===== src/rtl/fpu_pkg.sv =====
// Shared types, command encodings and width helpers for the fpu and its arbiter.
package fpu_pkg;

   typedef enum logic [1:0] {
      IDLE    = 2'd0,
      ISSUE   = 2'd1,
      WAIT    = 2'd2,
      RESPOND = 2'd3
   } arb_state_t;

   localparam logic [1:0] CMD_ADD = 2'd0;
   localparam logic [1:0] CMD_SUB = 2'd1;
   localparam logic [1:0] CMD_MUL = 2'd2;
   localparam logic [1:0] CMD_DIV = 2'd3;

   // IEEE-754 field widths for the supported operand sizes
   function automatic int exp_width(input int bitness);
      case (bitness)
         16:      return 5;
         64:      return 11;
         default: return 8;
      endcase
   endfunction

   function automatic int mant_width(input int bitness);
      return bitness - exp_width(bitness) - 1;
   endfunction

   function automatic int index_width(input int n);
      return (n > 1) ? $clog2(n) : 1;
   endfunction

endpackage


===== src/rtl/fpu_arbiter_rr_pick.sv =====
// Round-robin picker: first asserted request after last_grant, wrapping around.
module rr_pick
   import fpu_pkg::*;
#(
   parameter int REQUESTERS = 4,
   parameter int INDEX_W    = index_width(REQUESTERS)
) (
   input  logic [REQUESTERS-1:0] req,
   input  logic [INDEX_W-1:0]    last_grant,
   output logic [REQUESTERS-1:0] onehot,
   output logic [INDEX_W-1:0]    index
);

   logic [31:0]        cand;
   logic [INDEX_W-1:0] ci;
   logic               found;

   always_comb begin
      onehot = '0;
      index  = '0;
      found  = 1'b0;
      cand   = '0;
      ci     = '0;
      for (int unsigned k = 1; k <= 32'(REQUESTERS); k++) begin
         cand = (32'(last_grant) + k) % 32'(REQUESTERS);
         ci   = INDEX_W'(cand);
         if (!found && req[ci]) begin
            found      = 1'b1;
            onehot[ci] = 1'b1;
            index      = ci;
         end
      end
   end

endmodule


===== src/rtl/fpu_arbiter.sv =====
// Shares a single fpu among REQUESTERS clients: round-robin accept, operand
// capture, restart pulse, bounded completion wait and result return.
module fpu_arbiter
   import fpu_pkg::*;
#(
   parameter int bitness      = 32,
   parameter int command_size = 2,
   parameter int REQUESTERS   = 4,
   parameter int TIMEOUT      = 64
) (
   input  logic                             clock,
   input  logic                             reset,
   input  logic [REQUESTERS-1:0]            req_valid,
   output logic [REQUESTERS-1:0]            req_ready,
   input  logic [REQUESTERS*bitness-1:0]    req_first,
   input  logic [REQUESTERS*bitness-1:0]    req_second,
   input  logic [REQUESTERS*bitness-1:0]    req_z,
   input  logic [REQUESTERS*command_size-1:0] req_command,
   output logic [REQUESTERS-1:0]            resp_valid,
   input  logic [REQUESTERS-1:0]            resp_ready,
   output logic [bitness-1:0]               resp_result,
   output logic                             resp_timeout,
   output logic                             fpu_start,
   output logic [bitness-1:0]               fpu_first,
   output logic [bitness-1:0]               fpu_second,
   output logic [bitness-1:0]               fpu_z,
   output logic [command_size-1:0]          fpu_command,
   input  logic [bitness-1:0]               fpu_result,
   input  logic                             fpu_done
);

   localparam int IW = index_width(REQUESTERS);
   localparam int CW = $clog2(TIMEOUT + 1);

   arb_state_t            state, next_state;
   logic [IW-1:0]         last_grant, grant, pick_index;
   logic [REQUESTERS-1:0] pick_onehot;
   logic [CW-1:0]         counter;
   logic [31:0]           op_base, cmd_base;
   logic                  accept, done_ok, timed_out, resp_hs;

   rr_pick #(
      .REQUESTERS(REQUESTERS),
      .INDEX_W   (IW)
   ) u_rr_pick (
      .req       (req_valid),
      .last_grant(last_grant),
      .onehot    (pick_onehot),
      .index     (pick_index)
   );

   // done is stale in the first WAIT cycle (counter still 0), so it only counts afterwards
   always_comb begin
      accept    = (state == IDLE) && (|req_valid);
      done_ok   = (state == WAIT) && (counter != '0) && fpu_done;
      timed_out = (state == WAIT) && (counter == CW'(TIMEOUT - 1));
      resp_hs   = (state == RESPOND) && resp_ready[grant];
      op_base   = 32'(pick_index) * 32'(bitness);
      cmd_base  = 32'(pick_index) * 32'(command_size);
   end

   always_ff @(posedge clock or negedge reset) begin
      if (!reset) state <= IDLE;
      else        state <= next_state;
   end

   always_comb begin
      next_state = state;
      case (state)
         IDLE:    if (accept) next_state = ISSUE;
         ISSUE:   next_state = WAIT;
         WAIT:    if (done_ok || timed_out) next_state = RESPOND;
         RESPOND: if (resp_hs) next_state = IDLE;
         default: next_state = IDLE;
      endcase
   end

   // req_ready is gated by reset so nothing is offered while reset is held
   always_comb begin
      req_ready  = '0;
      resp_valid = '0;
      fpu_start  = 1'b0;
      case (state)
         IDLE:    if (reset) req_ready = pick_onehot;
         ISSUE:   fpu_start = 1'b1;
         RESPOND: resp_valid = REQUESTERS'(1) << grant;
         default: ;
      endcase
   end

   always_ff @(posedge clock or negedge reset) begin
      if (!reset) begin
         last_grant   <= IW'(REQUESTERS - 1);
         grant        <= '0;
         counter      <= '0;
         fpu_first    <= '0;
         fpu_second   <= '0;
         fpu_z        <= '0;
         fpu_command  <= '0;
         resp_result  <= '0;
         resp_timeout <= 1'b0;
      end else begin
         if (accept) begin
            grant       <= pick_index;
            fpu_first   <= req_first[op_base +: bitness];
            fpu_second  <= req_second[op_base +: bitness];
            fpu_z       <= req_z[op_base +: bitness];
            fpu_command <= req_command[cmd_base +: command_size];
         end
         if (state == ISSUE) counter <= '0;
         if (state == WAIT) begin
            counter <= counter + 1'b1;
            if (done_ok) begin
               resp_result  <= fpu_result;
               resp_timeout <= 1'b0;
            end else if (timed_out) begin
               resp_result  <= '0;
               resp_timeout <= 1'b1;
            end
         end
         if (resp_hs) last_grant <= grant;
      end
   end

endmodule


===== config.mk =====
export PLATFORM = ihp-sg13g2
export DESIGN_NAME = fpu_arbiter
export DESIGN_NICKNAME = d
export VERILOG_FILES = /design/src/rtl/fpu_pkg.sv /design/src/rtl/fpu_arbiter_rr_pick.sv /design/src/rtl/fpu_arbiter.sv
export SDC_FILE = /design/constraint.sdc
export NUM_CORES = 1
export LEC_CHECK = 0
export BUFFER_PORTS_ARGS = -buffer_cell sg13g2_buf_2
export CAP_MARGIN = 20
export CELL_PAD_IN_SITES_DETAIL_PLACEMENT = 0
export CELL_PAD_IN_SITES_GLOBAL_PLACEMENT = 1
export CORE_ASPECT_RATIO = 1.2
export CORE_MARGIN = 24
export CORE_UTILIZATION = 39
export CTS_BUF_LIST = sg13g2_buf_8
export DETAILED_ROUTE_END_ITERATION = 8
export PLACE_DENSITY = 0.94
export SYNTH_ARGS = -nofsm -noshare
export SYNTH_HDL_FRONTEND = slang
export SYNTH_SLANG_ARGS = --single-unit

===== constraint.sdc =====
create_clock -name clock -period 1.7 [get_ports clock]
set_input_delay 0.17 -clock clock [delete_from_list [all_inputs] [get_ports clock]]
set_output_delay 0.17 -clock clock [all_outputs]
set_load 0.01 [all_outputs]

After elaboration in Yosys (flattened, before gate mapping)
Index checks and enable logic that the tools add are counted.
{ "totals": {"out_inout_bits": 140, "elab_cells": 105, "ff_bits": 144, "input_bits": 435} }
{ "classes": {"reduce_logical": 23, "muxes": 43, "n_shift": 5, "n_eq_ne": 7, "addsub": 5, "n_bitwise": 3, "order_cmp": 9} }
{ "ops": {"columns": ["cell", "count"], "rows": [
  ["128-bit by 8-bit variable part select with 32-bit output", 3],
  ["32-bit 2-to-1 mux", 2],
  ["4-bit 2-to-1 mux", 7],
  ["2-bit by 3-bit < comparator with 1-bit output, second input constant", 5],
  ["1-bit 2-to-1 mux", 15],
  ["2-bit 2-to-1 mux", 7],
  ["7-bit 2-to-1 mux", 2],
  ["1-bit logical AND", 12],
  ["4-bit OR", 3],
  ["1-bit binary-select mux with 2-bit select", 5],
  ["1-bit demux with 2-bit select", 4],
  ["2-bit by 1-bit greater-or-equal comparator with 1-bit output, second input constant", 4],
  ["2-bit one-hot mux with 4 select lines", 1],
  ["8-bit by 4-bit variable part select with 2-bit output", 1],
  ["7-bit by 1-bit adder with 7-bit output, second input constant", 1],
  ["7-bit by 6-bit == test with 1-bit output, second input constant", 1],
  ["7-bit nonzero test", 1],
  ["2-bit by 1-bit adder with 2-bit output, second input constant", 2],
  ["2-bit adder, second input constant", 2],
  ["2-bit == test, second input constant", 2],
  ["2-bit != test, second input constant", 2],
  ["2-bit nonzero test", 2],
  ["4-bit OR reduction", 1],
  ["1-bit by 2-bit left shift with 4-bit output, first input constant", 1],
  ["7 further kinds", 9]
]} }

Depth between registers and ports, before layout
Gate-level depths: netlist of the first run.
{ "depth": {"word_depth": 15, "depth_mapped": 11, "mapped_depth_nobuf": 5} }

Cells and area by module
A second synthesis of the first run with hierarchy kept.
{ "hier_totals": {"hier_cells": 603, "area_unflattened_um2": 15250.0} }
{ "modules_own_cells": {"columns": ["mod", "cells_each", "seq_area_each_um2", "area_per_inst_um2", "n_inst"], "rows": [
  ["fpu_arbiter", 566, 7054.4, 14919.8, 1],
  ["rr_pick", 37, 0.0, 330.2, 1]
]} }

Worst setup path after synthesis of the first run
No wires, ideal clock.
{ "synth_path": {"path_kind": "reg-to-reg", "start": "reg last_grant[0]", "end": "reg fpu_command[1]", "period_less_slack_ps": 1333, "path_buffers": 6, "setup_ps": 119, "slack_ps": 367, "required_ps": 1581, "arrival_time_ps": 1214, "path_stages_with_launch": 12, "cell_sequence": "dfrbpq_1 buf_16 and2_1 buf_2 or3_1 buf_8 a22oi_1 buf_4 buf_16 buf_16 mux2_1 nand3_1"} }
{ "synth_via": {"elab_chain_len": 14, "word_cells_on_any_way": 26, "classes_between": "add/sub: 4; shift: 1; mux: 15; reduce/logical: 6"} }
{ "synth_lines": {"columns": ["element", "line_no", "text"], "rows": [
  ["start, declared", "fpu_arbiter.sv:36", "logic [IW-1:0] last_grant, grant, pick_index;"],
  ["start signal, assigned", "fpu_arbiter.sv:93", "last_grant <= IW'(REQUESTERS - 1);"],
  ["start signal, assigned", "fpu_arbiter.sv:121", "if (resp_hs) last_grant <= grant;"],
  ["2-bit by 1-bit adder with 2-bit output", "fpu_arbiter_rr_pick.sv:25", "cand = (32'(last_grant) + k) % 32'(REQUESTERS);"],
  ["1-bit binary-select mux with 2-bit select", "fpu_arbiter_rr_pick.sv:27", "if (!found && req[ci]) begin"],
  ["1-bit 2-to-1 mux (not written as such)", "fpu_arbiter_rr_pick.sv:27", null],
  ["1-bit 2-to-1 mux", "fpu_arbiter_rr_pick.sv:27", null],
  ["1-bit logical NOT", "fpu_arbiter_rr_pick.sv:27", null],
  ["1-bit logical AND", "fpu_arbiter_rr_pick.sv:27", null],
  ["1-bit 2-to-1 mux", "fpu_arbiter_rr_pick.sv:27", null],
  ["1-bit logical NOT", "fpu_arbiter_rr_pick.sv:27", null],
  ["1-bit logical AND", "fpu_arbiter_rr_pick.sv:27", null],
  ["1-bit 2-to-1 mux", "fpu_arbiter_rr_pick.sv:27", null],
  ["1-bit logical NOT", "fpu_arbiter_rr_pick.sv:27", null],
  ["1-bit logical AND", "fpu_arbiter_rr_pick.sv:27", null],
  ["2-bit 2-to-1 mux (*)", "fpu_arbiter_rr_pick.sv:27", null],
  ["8-bit by 4-bit variable part select with 2-bit output (*)", "fpu_arbiter.sv:108", "fpu_command <= req_command[cmd_base +: command_size];"],
  ["end signal, assigned", "fpu_arbiter.sv:108", null],
  ["end, declared", "fpu_arbiter.sv:27", "output logic [command_size-1:0] fpu_command,"]
]} }
Every way passes the cells marked *; elsewhere a longest branch is shown, timed or not. The select of a mux whose other input is x is not followed.
A chain may end at the register's enable or synchronous reset.

Final worst setup path of the first run
{ "layout_path": {"start": "reg last_grant[1]", "end": "reg fpu_z[2]"} }
{ "layout_via": {"elab_chain_len": 14, "word_cells_on_any_way": 26, "classes_between": "add/sub: 4; shift: 1; mux: 15; reduce/logical: 6"} }
{ "layout_lines": {"columns": ["element", "line_no", "text"], "rows": [
  ["2-bit by 1-bit adder with 2-bit output", "fpu_arbiter_rr_pick.sv:25", null],
  ["1-bit binary-select mux with 2-bit select", "fpu_arbiter_rr_pick.sv:27", null],
  ["1-bit 2-to-1 mux (not written as such)", "fpu_arbiter_rr_pick.sv:27", null],
  ["1-bit 2-to-1 mux", "fpu_arbiter_rr_pick.sv:27", null],
  ["1-bit logical NOT", "fpu_arbiter_rr_pick.sv:27", null],
  ["1-bit logical AND", "fpu_arbiter_rr_pick.sv:27", null],
  ["1-bit 2-to-1 mux", "fpu_arbiter_rr_pick.sv:27", null],
  ["1-bit logical NOT", "fpu_arbiter_rr_pick.sv:27", null],
  ["1-bit logical AND", "fpu_arbiter_rr_pick.sv:27", null],
  ["1-bit 2-to-1 mux", "fpu_arbiter_rr_pick.sv:27", null],
  ["1-bit logical NOT", "fpu_arbiter_rr_pick.sv:27", null],
  ["1-bit logical AND", "fpu_arbiter_rr_pick.sv:27", null],
  ["2-bit 2-to-1 mux (*)", "fpu_arbiter_rr_pick.sv:27", null],
  ["128-bit by 8-bit variable part select with 32-bit output (*)", "fpu_arbiter.sv:107", "fpu_z <= req_z[op_base +: bitness];"],
  ["end signal, assigned", "fpu_arbiter.sv:107", null],
  ["end, declared", "fpu_arbiter.sv:26", "output logic [bitness-1:0] fpu_z,"]
]} }
Marks and branches as above.

==> results of run 1 <==
cell usage after synthesis, drive strengths merged:
library cell  count  area (um2)
nand3           301        2730
nand4             2        21.8
and4              1        14.5
inv              40         218
or3               2        25.4
nor2b           103         934
nand2b            4        36.3
mux4              1        38.1
nor4              3        43.5
buf             242        2800
o21ai           410        3720
nand3b          197        2500
a22oi            33         358
nor3              8        72.6
or2               5        45.4
and2            103         934
mux2             98        1780
a21oi           108         980
dfrbpq          144        7050
and3              2        25.4
a21o              2        25.4
a221oi            1        14.5
nand2           110         798
nor2             13        98.0
registers in the layout, summed over array words and instances (netlist names), 2 cells and up:
| name | count |
|---|---|
| state | 2 |
| counter | 7 |
| fpu_second | 32 |
| resp_result | 32 |
| fpu_first | 32 |
| fpu_command | 2 |
| fpu_z | 32 |
| grant | 2 |
| last_grant | 2 |
per-layer routing:
metal	GRT usage	routed length [um]	up-vias
Metal5	0.000948	192	-
Metal4	0.00941	6240	11
Metal3	0.193	39700	906
Metal2	0.322	46900	8319
Metal1	-	-	8584
power by group:
group	switching [W]	total (W)	internal, W
Sequential	0.000621	0.00744	0.00682
Clock	0.00127	0.00341	0.00214
Combinational	0.00566	0.0108	0.00510
final timing paths:
kind                                            from  slack, ns                          end
setup / recovery           last_grant[1]$_DFFE_PN1P_       0.08         fpu_z[2]$_DFFE_PN0P_
hold / removal                        fpu_result[13]       0.04  resp_result[13]$_DFFE_PN0P_
hold reg to reg                fpu_z[21]$_DFFE_PN0P_       0.30        fpu_z[21]$_DFFE_PN0P_
setup reg to reg           last_grant[1]$_DFFE_PN1P_       0.08         fpu_z[2]$_DFFE_PN0P_
min in group asynchronous                      reset       0.09         grant[1]$_DFFE_PN0P_
max in group asynchronous                      reset       0.86  resp_result[13]$_DFFE_PN0P_
per-stage QoR:
stage / TNS [ns] / setup WS (ns)
after global placement: 0 / 0.0645
after floorplan: 0 / 0.367
final: 0 / 0.0844
after global routing: 0 / 0.00246
after CTS: 0 / 0.0446
after detailed placement: -0.103 / -0.0305
timing repair:
| action | 4_1_cts | 5_1_grt |
|---|---|---|
| endpoints found under the setup margin | 0 | 21 |
| hold buffers | 15 | 3 |
| hold endpoints to repair | 15 | 3 |
| gates resized for setup | 0 | 14 |
critical path, cell delays in order, from the launching register on:
cell and delay (ns):
sg13g2_dfrbpq_1 0.23, sg13g2_buf_2 0.16, sg13g2_buf_1 0.15, sg13g2_buf_1 0.17
sg13g2_buf_2 0.15, sg13g2_buf_1 0.15, sg13g2_nor2b_1 0.06, sg13g2_o21ai_1 0.05
sg13g2_nand3_1 0.14, sg13g2_o21ai_1 0.14, sg13g2_nand3_1 0.09
cell families (layout without fill, tap and decap cells):
| group | Yosys count | count (layout) |
|---|---|---|
| AOI/OAI and AO/OA | 554 | 554 |
| muxes | 99 | 99 |
| and+or+nand+nor | 854 | 854 |
| buffers and inverters | 282 | 1112 |
| DFF | 144 | 144 |
cell type report:
class / instances / area (um2) / area share
multi-input cells: 1507 / 15200 / 0.460
repair buffers: 1007 / 9340 / 0.283
flip-flops and latches: 144 / 7050 / 0.213
clock buffers: 49 / 1160 / 0.0350
inverters: 40 / 218 / 0.00659
clock inverters: 16 / 87.1 / 0.00264
==> flow_results.org, run 1 <==
** Setup path
- For the worst setup path, the data arrival time is 1.81 ns.
- STA classifies the critical path startpoint as a flop.
- Highest net fanout along the worst path :: 8
- Cells on worst reg2reg path :: 10
- Crit Path Category :: reg2reg
- Critical Path End Type :: flop
- CP required :: 1.90 ns

** Layout
- Summing all non-filler instances in the final layout gives an area of 0.0331 mm2.
- Count of antenna diodes in the layout :: 0
- Of the cells placed in the final design, the portion with a size suffix greater than 1 is 0.269.
- Fraction of the core area covered by cells at the end of the flow :: 0.516
- Leaving out fill and tap cells, the most frequent cell in the layout is sg13g2_buf_2.
- Leading cell types in the layout, fill and taps excluded :: sg13g2_buf_2, sg13g2_o21ai_1, sg13g2_nand3_1, sg13g2_buf_1, sg13g2_nand3b_1
- For this run, the number of standard cells in the final layout without fillers is 2763.
- Compared with the post-synthesis result, the final layout area differs by 30.8%.
- After the last flow step, the layout net total stands at 3184.
- Filler Cell Count :: 3816

** Global route
- The first global-routing pass estimated 133000 um of wire.
- Combined global-route utilization of all metal layers :: 0.128
- Pin count of the biggest net entering global routing :: 17
- The number of antenna violations at the first check in global routing came to 0.
- Grt total ovfl :: 0
- The via count of the first global-routing pass is 17200.

** Clocking
- Counting every sink on the clock net gives 144.
- Clock-pin slew was measured on the worst setup and hold paths at 0.04 ns.
- CTS tree :: done
- TritonCTS created 49 clock buffers.
- The clock passes through at most 3 buffers.
- # Post-CTS Setup Buffers :: 0
- The tree is rooted in a sg13g2_buf_8.
- Number of H-tree levels :: 5
- At the later pin of the worst-skew pair, clock insertion delay measures 0.32 ns.

** Timing
- Share of the cycle needed by the critical path after routing :: 0.950
- Counting I/O delays and the setup requirement, the final critical path takes 1.62 ns.
- Count of endpoints failing hold in the final timing report :: 0
- Maximum clock frequency :: 619 MHz
- Pins over their fanout limit :: 1
- Setup violations remaining at the end of the flow were counted as 0.
- The max-slew violation count is 0.
- Measured against its own limit, the worst slew margin works out to 0.882.
- Worst clock skew :: 0.0172 ns
- Unrepaired setup endpoints after global routing :: false
- Hold is met by 0.0369 ns.
- For the pin with the worst max-slew slack, the measured transition is 0.295 ns.

** Yosys
- Mean instance size in the synthesized netlist :: 13.1 um2
- Number of cells produced by synthesis :: 1933
- Counting flops and latches in the post-synthesis netlist gives 144.
- The cell area that synthesis handed to floorplanning was 0.0253 mm2.
- The compound-cell area share of the yosys netlist is 0.202.
- By area, the combinational part of the netlist is dominated by simple AND/OR/NAND/NOR gates.
- Post-synthesis share of cell area spent on and, or, nand and nor gates :: 0.328
- Count of cell types in the netlist :: 30
- For this run, the number of Yosys warnings is 1.
- Sequential share of the synthesized area :: 0.279
- Synthesis produced a netlist with a net count of 2368.
- Measured against the total synthesized area, the mux share comes to 0.0719.
- Xor/xnor share of the synthesized area :: 0

** Detailed routing
- For this run, design rule violations remaining after detail routing come to 0.
- Before antenna repair, the detailed router went through 5 iterations.
- 1st-iter DRT viols :: 1400
- For this block, the routed nets add up to 93000 um of wire.
- After detailed routing, the average wire length per cell comes to 33.7 um.
- In the routed layout, each cell is associated on average with a via count of 6.45.
- Post-DRT Antenna Nets :: 0
- The routed layout has 17800 vias.

** Die
- For this configuration, the core starts out at a cell density of 0.394.
- The die is 280 um wide.
- Core Rows :: 73
- Ports :: 575
- Placeable core region :: 0.0641 mm2
- Die Outline Area :: 0.0916 mm2
- For this floorplan the total number of well-tap instances is 0.
- From bottom edge to top edge, the die measures 327 um.

** Min path
- Number of cells on the worst hold path :: 3
- In this run the worst hold path is classified as in2reg.

** Place
- During placement, the flow inserted port buffers numbering 574.
- At the end of routability-driven placement, the weighted congestion stood at 0.616.
- Summing all placed instances gives a cell area of 0.0315 mm2.
- Detailed placement HPWL :: 77400 um
- After detailed placement, the design holds a cell count of 2680.

** Pwr
- Summed over all cells, the static leakage comes to 2160 nW.
- Total power :: 0.0216 W
- The worst-case IR drop observed on VDD is 20.3 mV.
- Dividing total power by cell area gives a power density of 654 mW/mm2.

** Run status
- The final reports fail on max-fanout violations.
- Status :: finished, violations left

** Run
- Across the run, the number of max-cap violations was 0.
Power figures use the tool's default switching activity.
==> inputs of run 2 (changes only) <==
ABC_AREA = 1   (was unset)
CORE_UTILIZATION = 35   (was 39)
==> run 2 against run 1 <==
Effect of this change: the run ends with max-fanout violations, negative setup slack unresolved; hold slack worse by 0.0019 ns; utilization increased by 0.62 points; final area down 16%; clock skew shrank 0.0088 ns; non-clock buffer count is 185 lower; register-to-register slack worse by 0.15 ns; first-iteration DRC count is 30% lower; maximum frequency is 8.4% lower; die area down 14%; global-route usage decreased by 2.3 points.
==> flow_results.org, run 2 <==
** Place
- IO Port Bufs :: 574
- Dpl cell area :: 0.0250 mm2
- The wire-length estimate of the detail-placed layout is 55200 um.
- Final Wtd Congestion :: 0.654

** Min path
- The path class of the tightest hold or removal check is in2reg.

** Setup path
- Worst Path Buf+Inv :: 8
- Along the worst path, the maximum fanout reaches 8.
- Critical Path End Type :: flop
- Crit path largest cell delay :: 0.22 ns
- The slowest stage of the critical path belongs to the cell sg13g2_dfrbpq_2.
- The worst setup path is launched from a flop.
- For the worst setup path, the data arrival time is 1.95 ns.
- STA puts the critical path data required time at 1.89 ns.
- Crit Path Category :: reg2reg
- Setup slack on the worst reg-to-reg path comes out at -0.06 ns.
- Most numerous cell on the critical path :: sg13g2_nand2_2
- Traced cell by cell, the critical path runs through buf_8 -> xor2_1 -> buf_1 -> nand2_2 -> nand2_2 -> nor2_2 -> nand2_2 -> inv_4 -> nand2_2 -> nand2_2 -> buf_8 -> buf_16 -> buf_16 -> buf_16 -> buf_16 -> o21ai_1 -> nand2_1 -> nand3_1.
- Critical path's top delay family :: buffers and inverters

** Timing
- Of the available clock period, the critical path in the final layout requires 1.04.
- Once routing completed, OpenROAD measured the worst setup slack at -0.0630 ns.
- Transition time at the pin with the least slew margin :: 0.291 ns
- Setup violations, final :: 32
- Across the routed clock network, the largest skew measured is 0.00839 ns.
- In this run the tightest slew margin relative to its limit is 0.884.
- Maximum clock frequency :: 567 MHz
- Number of pins exceeding their max-slew limit in the final report :: 0
- Worst hold slack across all endpoints :: 0.0350 ns
- The smallest clock period supported by the final layout is computed as 1.76 ns.
- Count of endpoints failing hold in the final timing report :: 0
- Unrepaired setup endpoints after global routing :: true
- The number of max-fanout violations in the final report came to 1.

** Yosys
- Leading area contributor after synthesis :: sg13g2_dfrbpq_1
- Top cell type's share of synthesized area :: 0.373
- The number of nets in the synthesized netlist is 1993.
- Yosys instantiated no cell more often than sg13g2_nand2_1.
- For this run, the number of Yosys warnings is 1.
- Count of cell types in the netlist :: 26
- Synthesized area :: 0.0189 mm2
- Synthesis produced 1558 cells.
- Leading register cell type out of synthesis :: sg13g2_dfrbpq_1
- Leading cell types by total area after synthesis :: sg13g2_dfrbpq_1, sg13g2_nand2_1, sg13g2_nand3_1, sg13g2_nand2b_1, sg13g2_inv_1
- Sequential share of the synthesized area :: 0.373
- Mean instance size in the synthesized netlist :: 12.1 um2
- Number of synthesized register bits :: 144
- Counting instances in the post-synthesis netlist gives the leading cell types as sg13g2_nand2_1, sg13g2_nand3_1, sg13g2_inv_1.

** Global route
- Grt total ovfl :: 0
- After global routing, the most crowded layer is Metal2.
- Metal2 capacity usage during global routing :: 0.254
- Fraction of Metal3 tracks used by global routing :: 0.170
- The number of antenna violations at the first check in global routing was 0.
- In the global route stage, Metal4 resource usage came out at 0.00320.
- Combined global-route utilization of all metal layers :: 0.105
- The first global-routing pass estimated 94200 um of wire.
- Number of global-route vias before repair :: 12800
- Entering global routing, the biggest net connects 17 pins.

** Run status
- The flow ran to the end, but the final reports show violations.
- The final reports fail on max-fanout violations, negative setup slack.

** Detailed routing
- Number of iterations in the first detailed-routing pass :: 5
- Using the TritonRoute via totals, the vias-per-cell ratio works out to 5.46.
- Post-DR wirelength/cell :: 28.3 um
- DRC :: 0
- Vias :: 12800
- 1st-iter DRT viols :: 974
- The routed design has 66200 um of wire.
- The detail route stage leaves a number of antenna-violating nets equal to 0.

** Layout
- Cell area after layout :: 0.0276 mm2
- Fraction of the core area covered by cells at the end of the flow :: 0.522
- From synthesis to final layout, the design area changed by 46.0%.
- The library cell used most frequently in the layout, excluding fill and tap cells, is sg13g2_buf_2.
- The repair_antennas step left the layout with diodes totalling 0.
- In the final layout, the share of cells above drive strength 1 is 0.353.
- Filler Cell Count :: 3096
- Leaving out fill and tap cells, the most frequent cells in the layout are sg13g2_buf_2, sg13g2_nand2_1, sg13g2_nand3_1, sg13g2_inv_1, sg13g2_nand2b_1.
- For this run, the post-layout net count is 2761.

** Die
- The die is 260 um wide.
- Tap Cells :: 0
- Die Outline Area :: 0.0788 mm2
- For this configuration, the core starts out at a cell density of 0.357.
- Die Ht :: 303 um
- Core Rows :: 66
- Pin placement for this block handled 575 I/O pins.
- Placeable core region :: 0.0529 mm2

** Clocking
- The clock reaches the later pin of the worst-skew pair after 0.31 ns.
- CTS tree :: done
- Num CTS Buffers :: 49
- The root buffer cell chosen for the clock tree is sg13g2_buf_8.
- The longest clock path from root to sink contains 3 buffers.
- Number of H-tree levels :: 5
- Reg clk slew, reported paths :: 0.03 ns
- Clock tree synthesis found a total of 144 sinks.

** Run
- Max-cap violations in this run came to 0.
run 2: cell families (layout without fill, tap and decap cells):
| group | Yosys count | in the layout | synth area share |
|---|---|---|---|
| and+or+nand+nor | 949 | 949 | 0.416 |
| buffers and inverters | 350 | 1132 | 0.155 |
| DFF | 144 | 144 | 0.373 |
| xor gates and xnor gates | 2 | 2 | 0.00153 |
| AOI/OAI and AO/OA | 113 | 113 | 0.0550 |
run 2: per-stage QoR:
step	TNS (ns)	worst slack, ns	std cells
6_report	-0.766	-0.0630	2340
5_1_grt	-10.94	-0.166	2340
4_1_cts	-0.0389	-0.0206	2322
3_5_place_dp	-2.58	-0.158	2251
3_3_place_gp	-0.00245	-0.00245	2248
2_1_floorplan	0	0.188	1558
run 2: final timing paths:
| path | startpoint | cells after the start | endpoint |
|---|---|---|---|
| max in group asynchronous | reset | 4 | resp_result[13]$_DFFE_PN0P_ |
| worst min-delay path | fpu_result[28] | 3 | resp_result[28]$_DFFE_PN0P_ |
| min in group asynchronous | reset | 2 | fpu_first[13]$_DFFE_PN0P_ |
| worst max register to register | last_grant[0]$_DFFE_PN1P_ | 18 | fpu_second[5]$_DFFE_PN0P_ |
| worst min register to register | resp_timeout$_DFFE_PN0P_ | 2 | resp_timeout$_DFFE_PN0P_ |
| worst max-delay path | last_grant[0]$_DFFE_PN1P_ | 18 | fpu_second[5]$_DFFE_PN0P_ |
run 2: layer usage:
layer,wire length [um],vias up,share of wire
Metal3,29800,386,0.45
Metal4,2660,6,0.040
Metal5,42,-,0.00063
Metal2,33700,5898,0.51
Metal1,-,6484,-
run 2: what timing repair did:
item,4_1_cts,5_1_grt
hold buffers,2,0
hold endpoints to repair,2,0
endpoints found under the setup margin,98,102
cloned,0,0
pin swaps,8,52
gates resized for setup,19,144
setup buffers,5,18
run 2: area by class of cell:
cell class / count / area, um2 / area share
Timing Repair Buffer: 822 / 8930 / 0.323
Multi-Input combinational cell: 1064 / 9030 / 0.327
Clock buffer: 49 / 1160 / 0.0418
Clock inverter: 16 / 87.1 / 0.00315
Sequential cell: 144 / 7060 / 0.256
Inverter: 245 / 1360 / 0.0493
run 2: worst min-delay path: stages:
cell and delay, ns:
sg13g2_buf_2 0.06, sg13g2_inv_1 0.03, sg13g2_o21ai_1 0.05
Power of run 2 is left out: the tool's default activity adds up to more than one toggle a clock period on the data nets, which glitch-free logic cannot reach.
==> inputs of run 3 (changes only) <==
CORE_MARGIN = 30   (was 24)
==> run 3 against run 2 <==
Effect of this change: the flow still finishes with violations (max-fanout violations, negative setup slack); hold slack better by 0.0033 ns; utilization up 0.34 points; first-iteration DRC count down 25%.
==> flow_results.org, run 3 (synthesis gave the netlist of run 2 again) <==
** Setup path
- The signal on the critical path passes through buf_8 -> xnor2_1 -> nor2_2 -> nor2_2 -> nand3_1 -> buf_2 -> inv_2 -> a22oi_1 -> a21oi_2 -> buf_2.
- Cells on worst reg2reg path :: 17
- Worst Path Buf+Inv :: 4
- Critical Path End Type :: output port
- The setup path with the least slack is of type reg2out.
- Critical path's top delay family :: buffers and inverters
- On the critical path, the stage with the largest delay is an instance of sg13g2_dfrbpq_2.
- The worst register-to-register path ends at fpu_first[8]$_DFFE_PN0P_.
- Highest net fanout along the worst path :: 7
- The worst register-to-register path begins at last_grant[0]$_DFFE_PN1P_.
- At the worst endpoint, the arrival time is 1.56 ns.
- Sort of element at the start of the critical path :: flop
- The largest single stage delay on the critical path is 0.19 ns.
- The worst register-to-register path has a setup slack of -0.02 ns.
- At the worst endpoint, the required time is 1.53 ns.

** Global route
- Combined global-route utilization of all metal layers :: 0.0998
- Entering global routing, the biggest net connects 17 pins.
- The number of antenna violations at the first check in global routing was 0.
- Grt total ovfl :: 0
- The first global-routing pass estimated 94700 um of wire.
- Number of global-route vias before repair :: 12700

** Timing
- Setup ws final :: -0.0296 ns
- The max-slew violation count was 0.
- Setup violations remaining at the end of the flow were counted as 11.
- Transition time at the pin with the least slew margin :: 0.300 ns
- For this run, the top clock speed supported by timing is 578 MHz.
- The worst pin sits at a relative slew slack of 0.880.
- The number of max-fanout violations in the final report came to 1.
- Setup repair after global routing could not meet its margin everywhere.
- Worst clock skew :: 0.00661 ns
- Min cycle time layout :: 1.73 ns
- The count of final hold-check violations was 0.
- Share of the cycle needed by the critical path after routing :: 1.02

** Min path
- The worst hold path belongs to the class in2reg.
- Number of cells on the worst hold path :: 3
- For hold timing, the worst endpoint is resp_result[27]$_DFFE_PN0P_.
- Worst hold start :: fpu_result[27]

** Detailed routing
- DRC :: 0
- Number of iterations in the first detailed-routing pass :: 4
- The count of nets left with antenna violations once routing finished came out at 0.
- Dividing the detail-routed wire length by the instance count gives 29.9 um.
- The detailed router finished its first iteration with 730 violations.
- In the final routing, the length of wire on Metal2 measures 35200 um.
- Detailed routing placed a total of 2380 um of wire on Metal4.
- Routed WL :: 70000 um
- For this block, the via count after detailed routing is 12600.
- Wire segments on Metal3 add up to 32400 um in the final route.
- Using the TritonRoute via totals, the vias-per-cell ratio works out to 5.41.

** Die
- The floorplan has 67 rows.
- The floorplan step defined a core boundary enclosing 0.0536 mm2.
- In this run the count of I/O pins placed on the die edge is 575.
- Tap Cells :: 0
- Die Ht :: 315 um
- Chip Width :: 272 um
- The initial utilization of the core area, before any placement, comes to 0.353.
- Die Outline Area :: 0.0857 mm2

** Clocking
- Clock buffer depth :: 3
- Root buf cell :: sg13g2_buf_8
- Hold repair after CTS inserted 0 buffers.
- Num CTS Buffers :: 49
- Reg clk slew, reported paths :: 0.03 ns
- Worst-Skew Late Latency :: 0.31 ns
- Number of H-tree levels :: 5
- TritonCTS built the clock tree.
- Number of clock sinks :: 144

** Run status
- The checks that failed: max-fanout violations, negative setup slack.
- The run finished, with violations left.

** Layout
- Leading cell types in the layout, fill and taps excluded :: sg13g2_buf_2, sg13g2_nand2_1, sg13g2_nand3_1, sg13g2_inv_1, sg13g2_nand2b_1
- Summing all multi-input logic gate instances after layout gives 0.00913 mm2.
- Most common library cell in the layout ignoring fill and taps :: sg13g2_buf_2
- Filler Cell Count :: 3167
- Count of antenna diodes in the layout :: 0
- Of the cells placed in the final design, the portion with a size suffix greater than 1 is 0.368.
- Summing all flip-flop and latch instances after layout gives 0.00706 mm2.
- For this run, the post-layout net count is 2759.
- Relative to the synthesized area, the layout overhead comes to 48.8%.

** Place
- IO Port Bufs :: 574
- At the end of routability-driven placement, the weighted congestion stood at 0.633.
- Detailed placement HPWL :: 59300 um
- OpenSTA, run right after detailed placement, puts the worst setup slack at -0.151 ns.

** Run
- Number of violations of the max-capacitance limit :: 0
==> run 3: cell types whose count changed in the layout (fill, tap and decap cells not counted), sizes merged <==
cell         previous run  this run
dlygate4sd3             2         0
==> run 3: cell type report <==
type,instances,share of cell area
Clock buffer,49,0.0410
Sequential cell,144,0.251
Timing Repair Buffer,820,0.333
Clock inverter,16,0.00309
Multi-Input combinational cell,1064,0.324
Inverter,245,0.0483
==> run 3: what timing repair did <==
action                                  in CTS  in global routing
setup buffers                               10                 24
gates cloned                                 0                  0
pin swaps                                    6                115
endpoints found under the setup margin      70                103
gates resized for setup                     28                229
==> run 3: worst max-delay path by stage <==
stage,depth (start not counted),end,slack (ns),from
finish,10,req_ready[1],-0.03,last_grant[0]$_DFFE_PN1P_
global route,21,fpu_first[8]$_DFFE_PN0P_,-0.15,last_grant[0]$_DFFE_PN1P_
CTS,16,req_ready[3],-0.02,last_grant[0]$_DFFE_PN1P_
detailed placement,19,fpu_second[9]$_DFFE_PN0P_,-0.15,last_grant[0]$_DFFE_PN1P_
global placement,17,fpu_z[5]$_DFFE_PN0P_,0.03,last_grant[0]$_DFFE_PN1P_
floorplan,19,fpu_first[18]$_DFFE_PN0P_,0.19,last_grant[0]$_DFFE_PN1P_
==> run 3: per-layer routing <==
layer,GRT usage,vias up,part of all wire
Metal5,0,-,0.00040
Metal3,0.168,336,0.46
Metal4,0.00317,2,0.034
Metal1,-,6488,-
Metal2,0.235,5818,0.50
==> run 3: per-stage QoR <==
stage / instance area (um2) / util / TNS (ns) / cells / hold slack, ns
finish: 28200 / 0.525 / -0.146 / 2338 / 0.0383
global route: 28200 / 0.525 / -7.54 / 2338 / 0.00250
CTS: 26100 / 0.488 / -0.0164 / 2316 / 0.00892
detailed placement: 24700 / 0.461 / -3.28 / 2242 / 0.281
global placement: 24700 / 0.461 / 0 / 2237 / 0.278
floorplan: 18900 / - / 0 / 1558 / 0.267
==> run 3: worst min-delay path, cell delays in order <==
cell            delay, ns
sg13g2_buf_2         0.06
sg13g2_inv_1         0.03
sg13g2_o21ai_1       0.05
Power of run 3 is left out for the same reason.
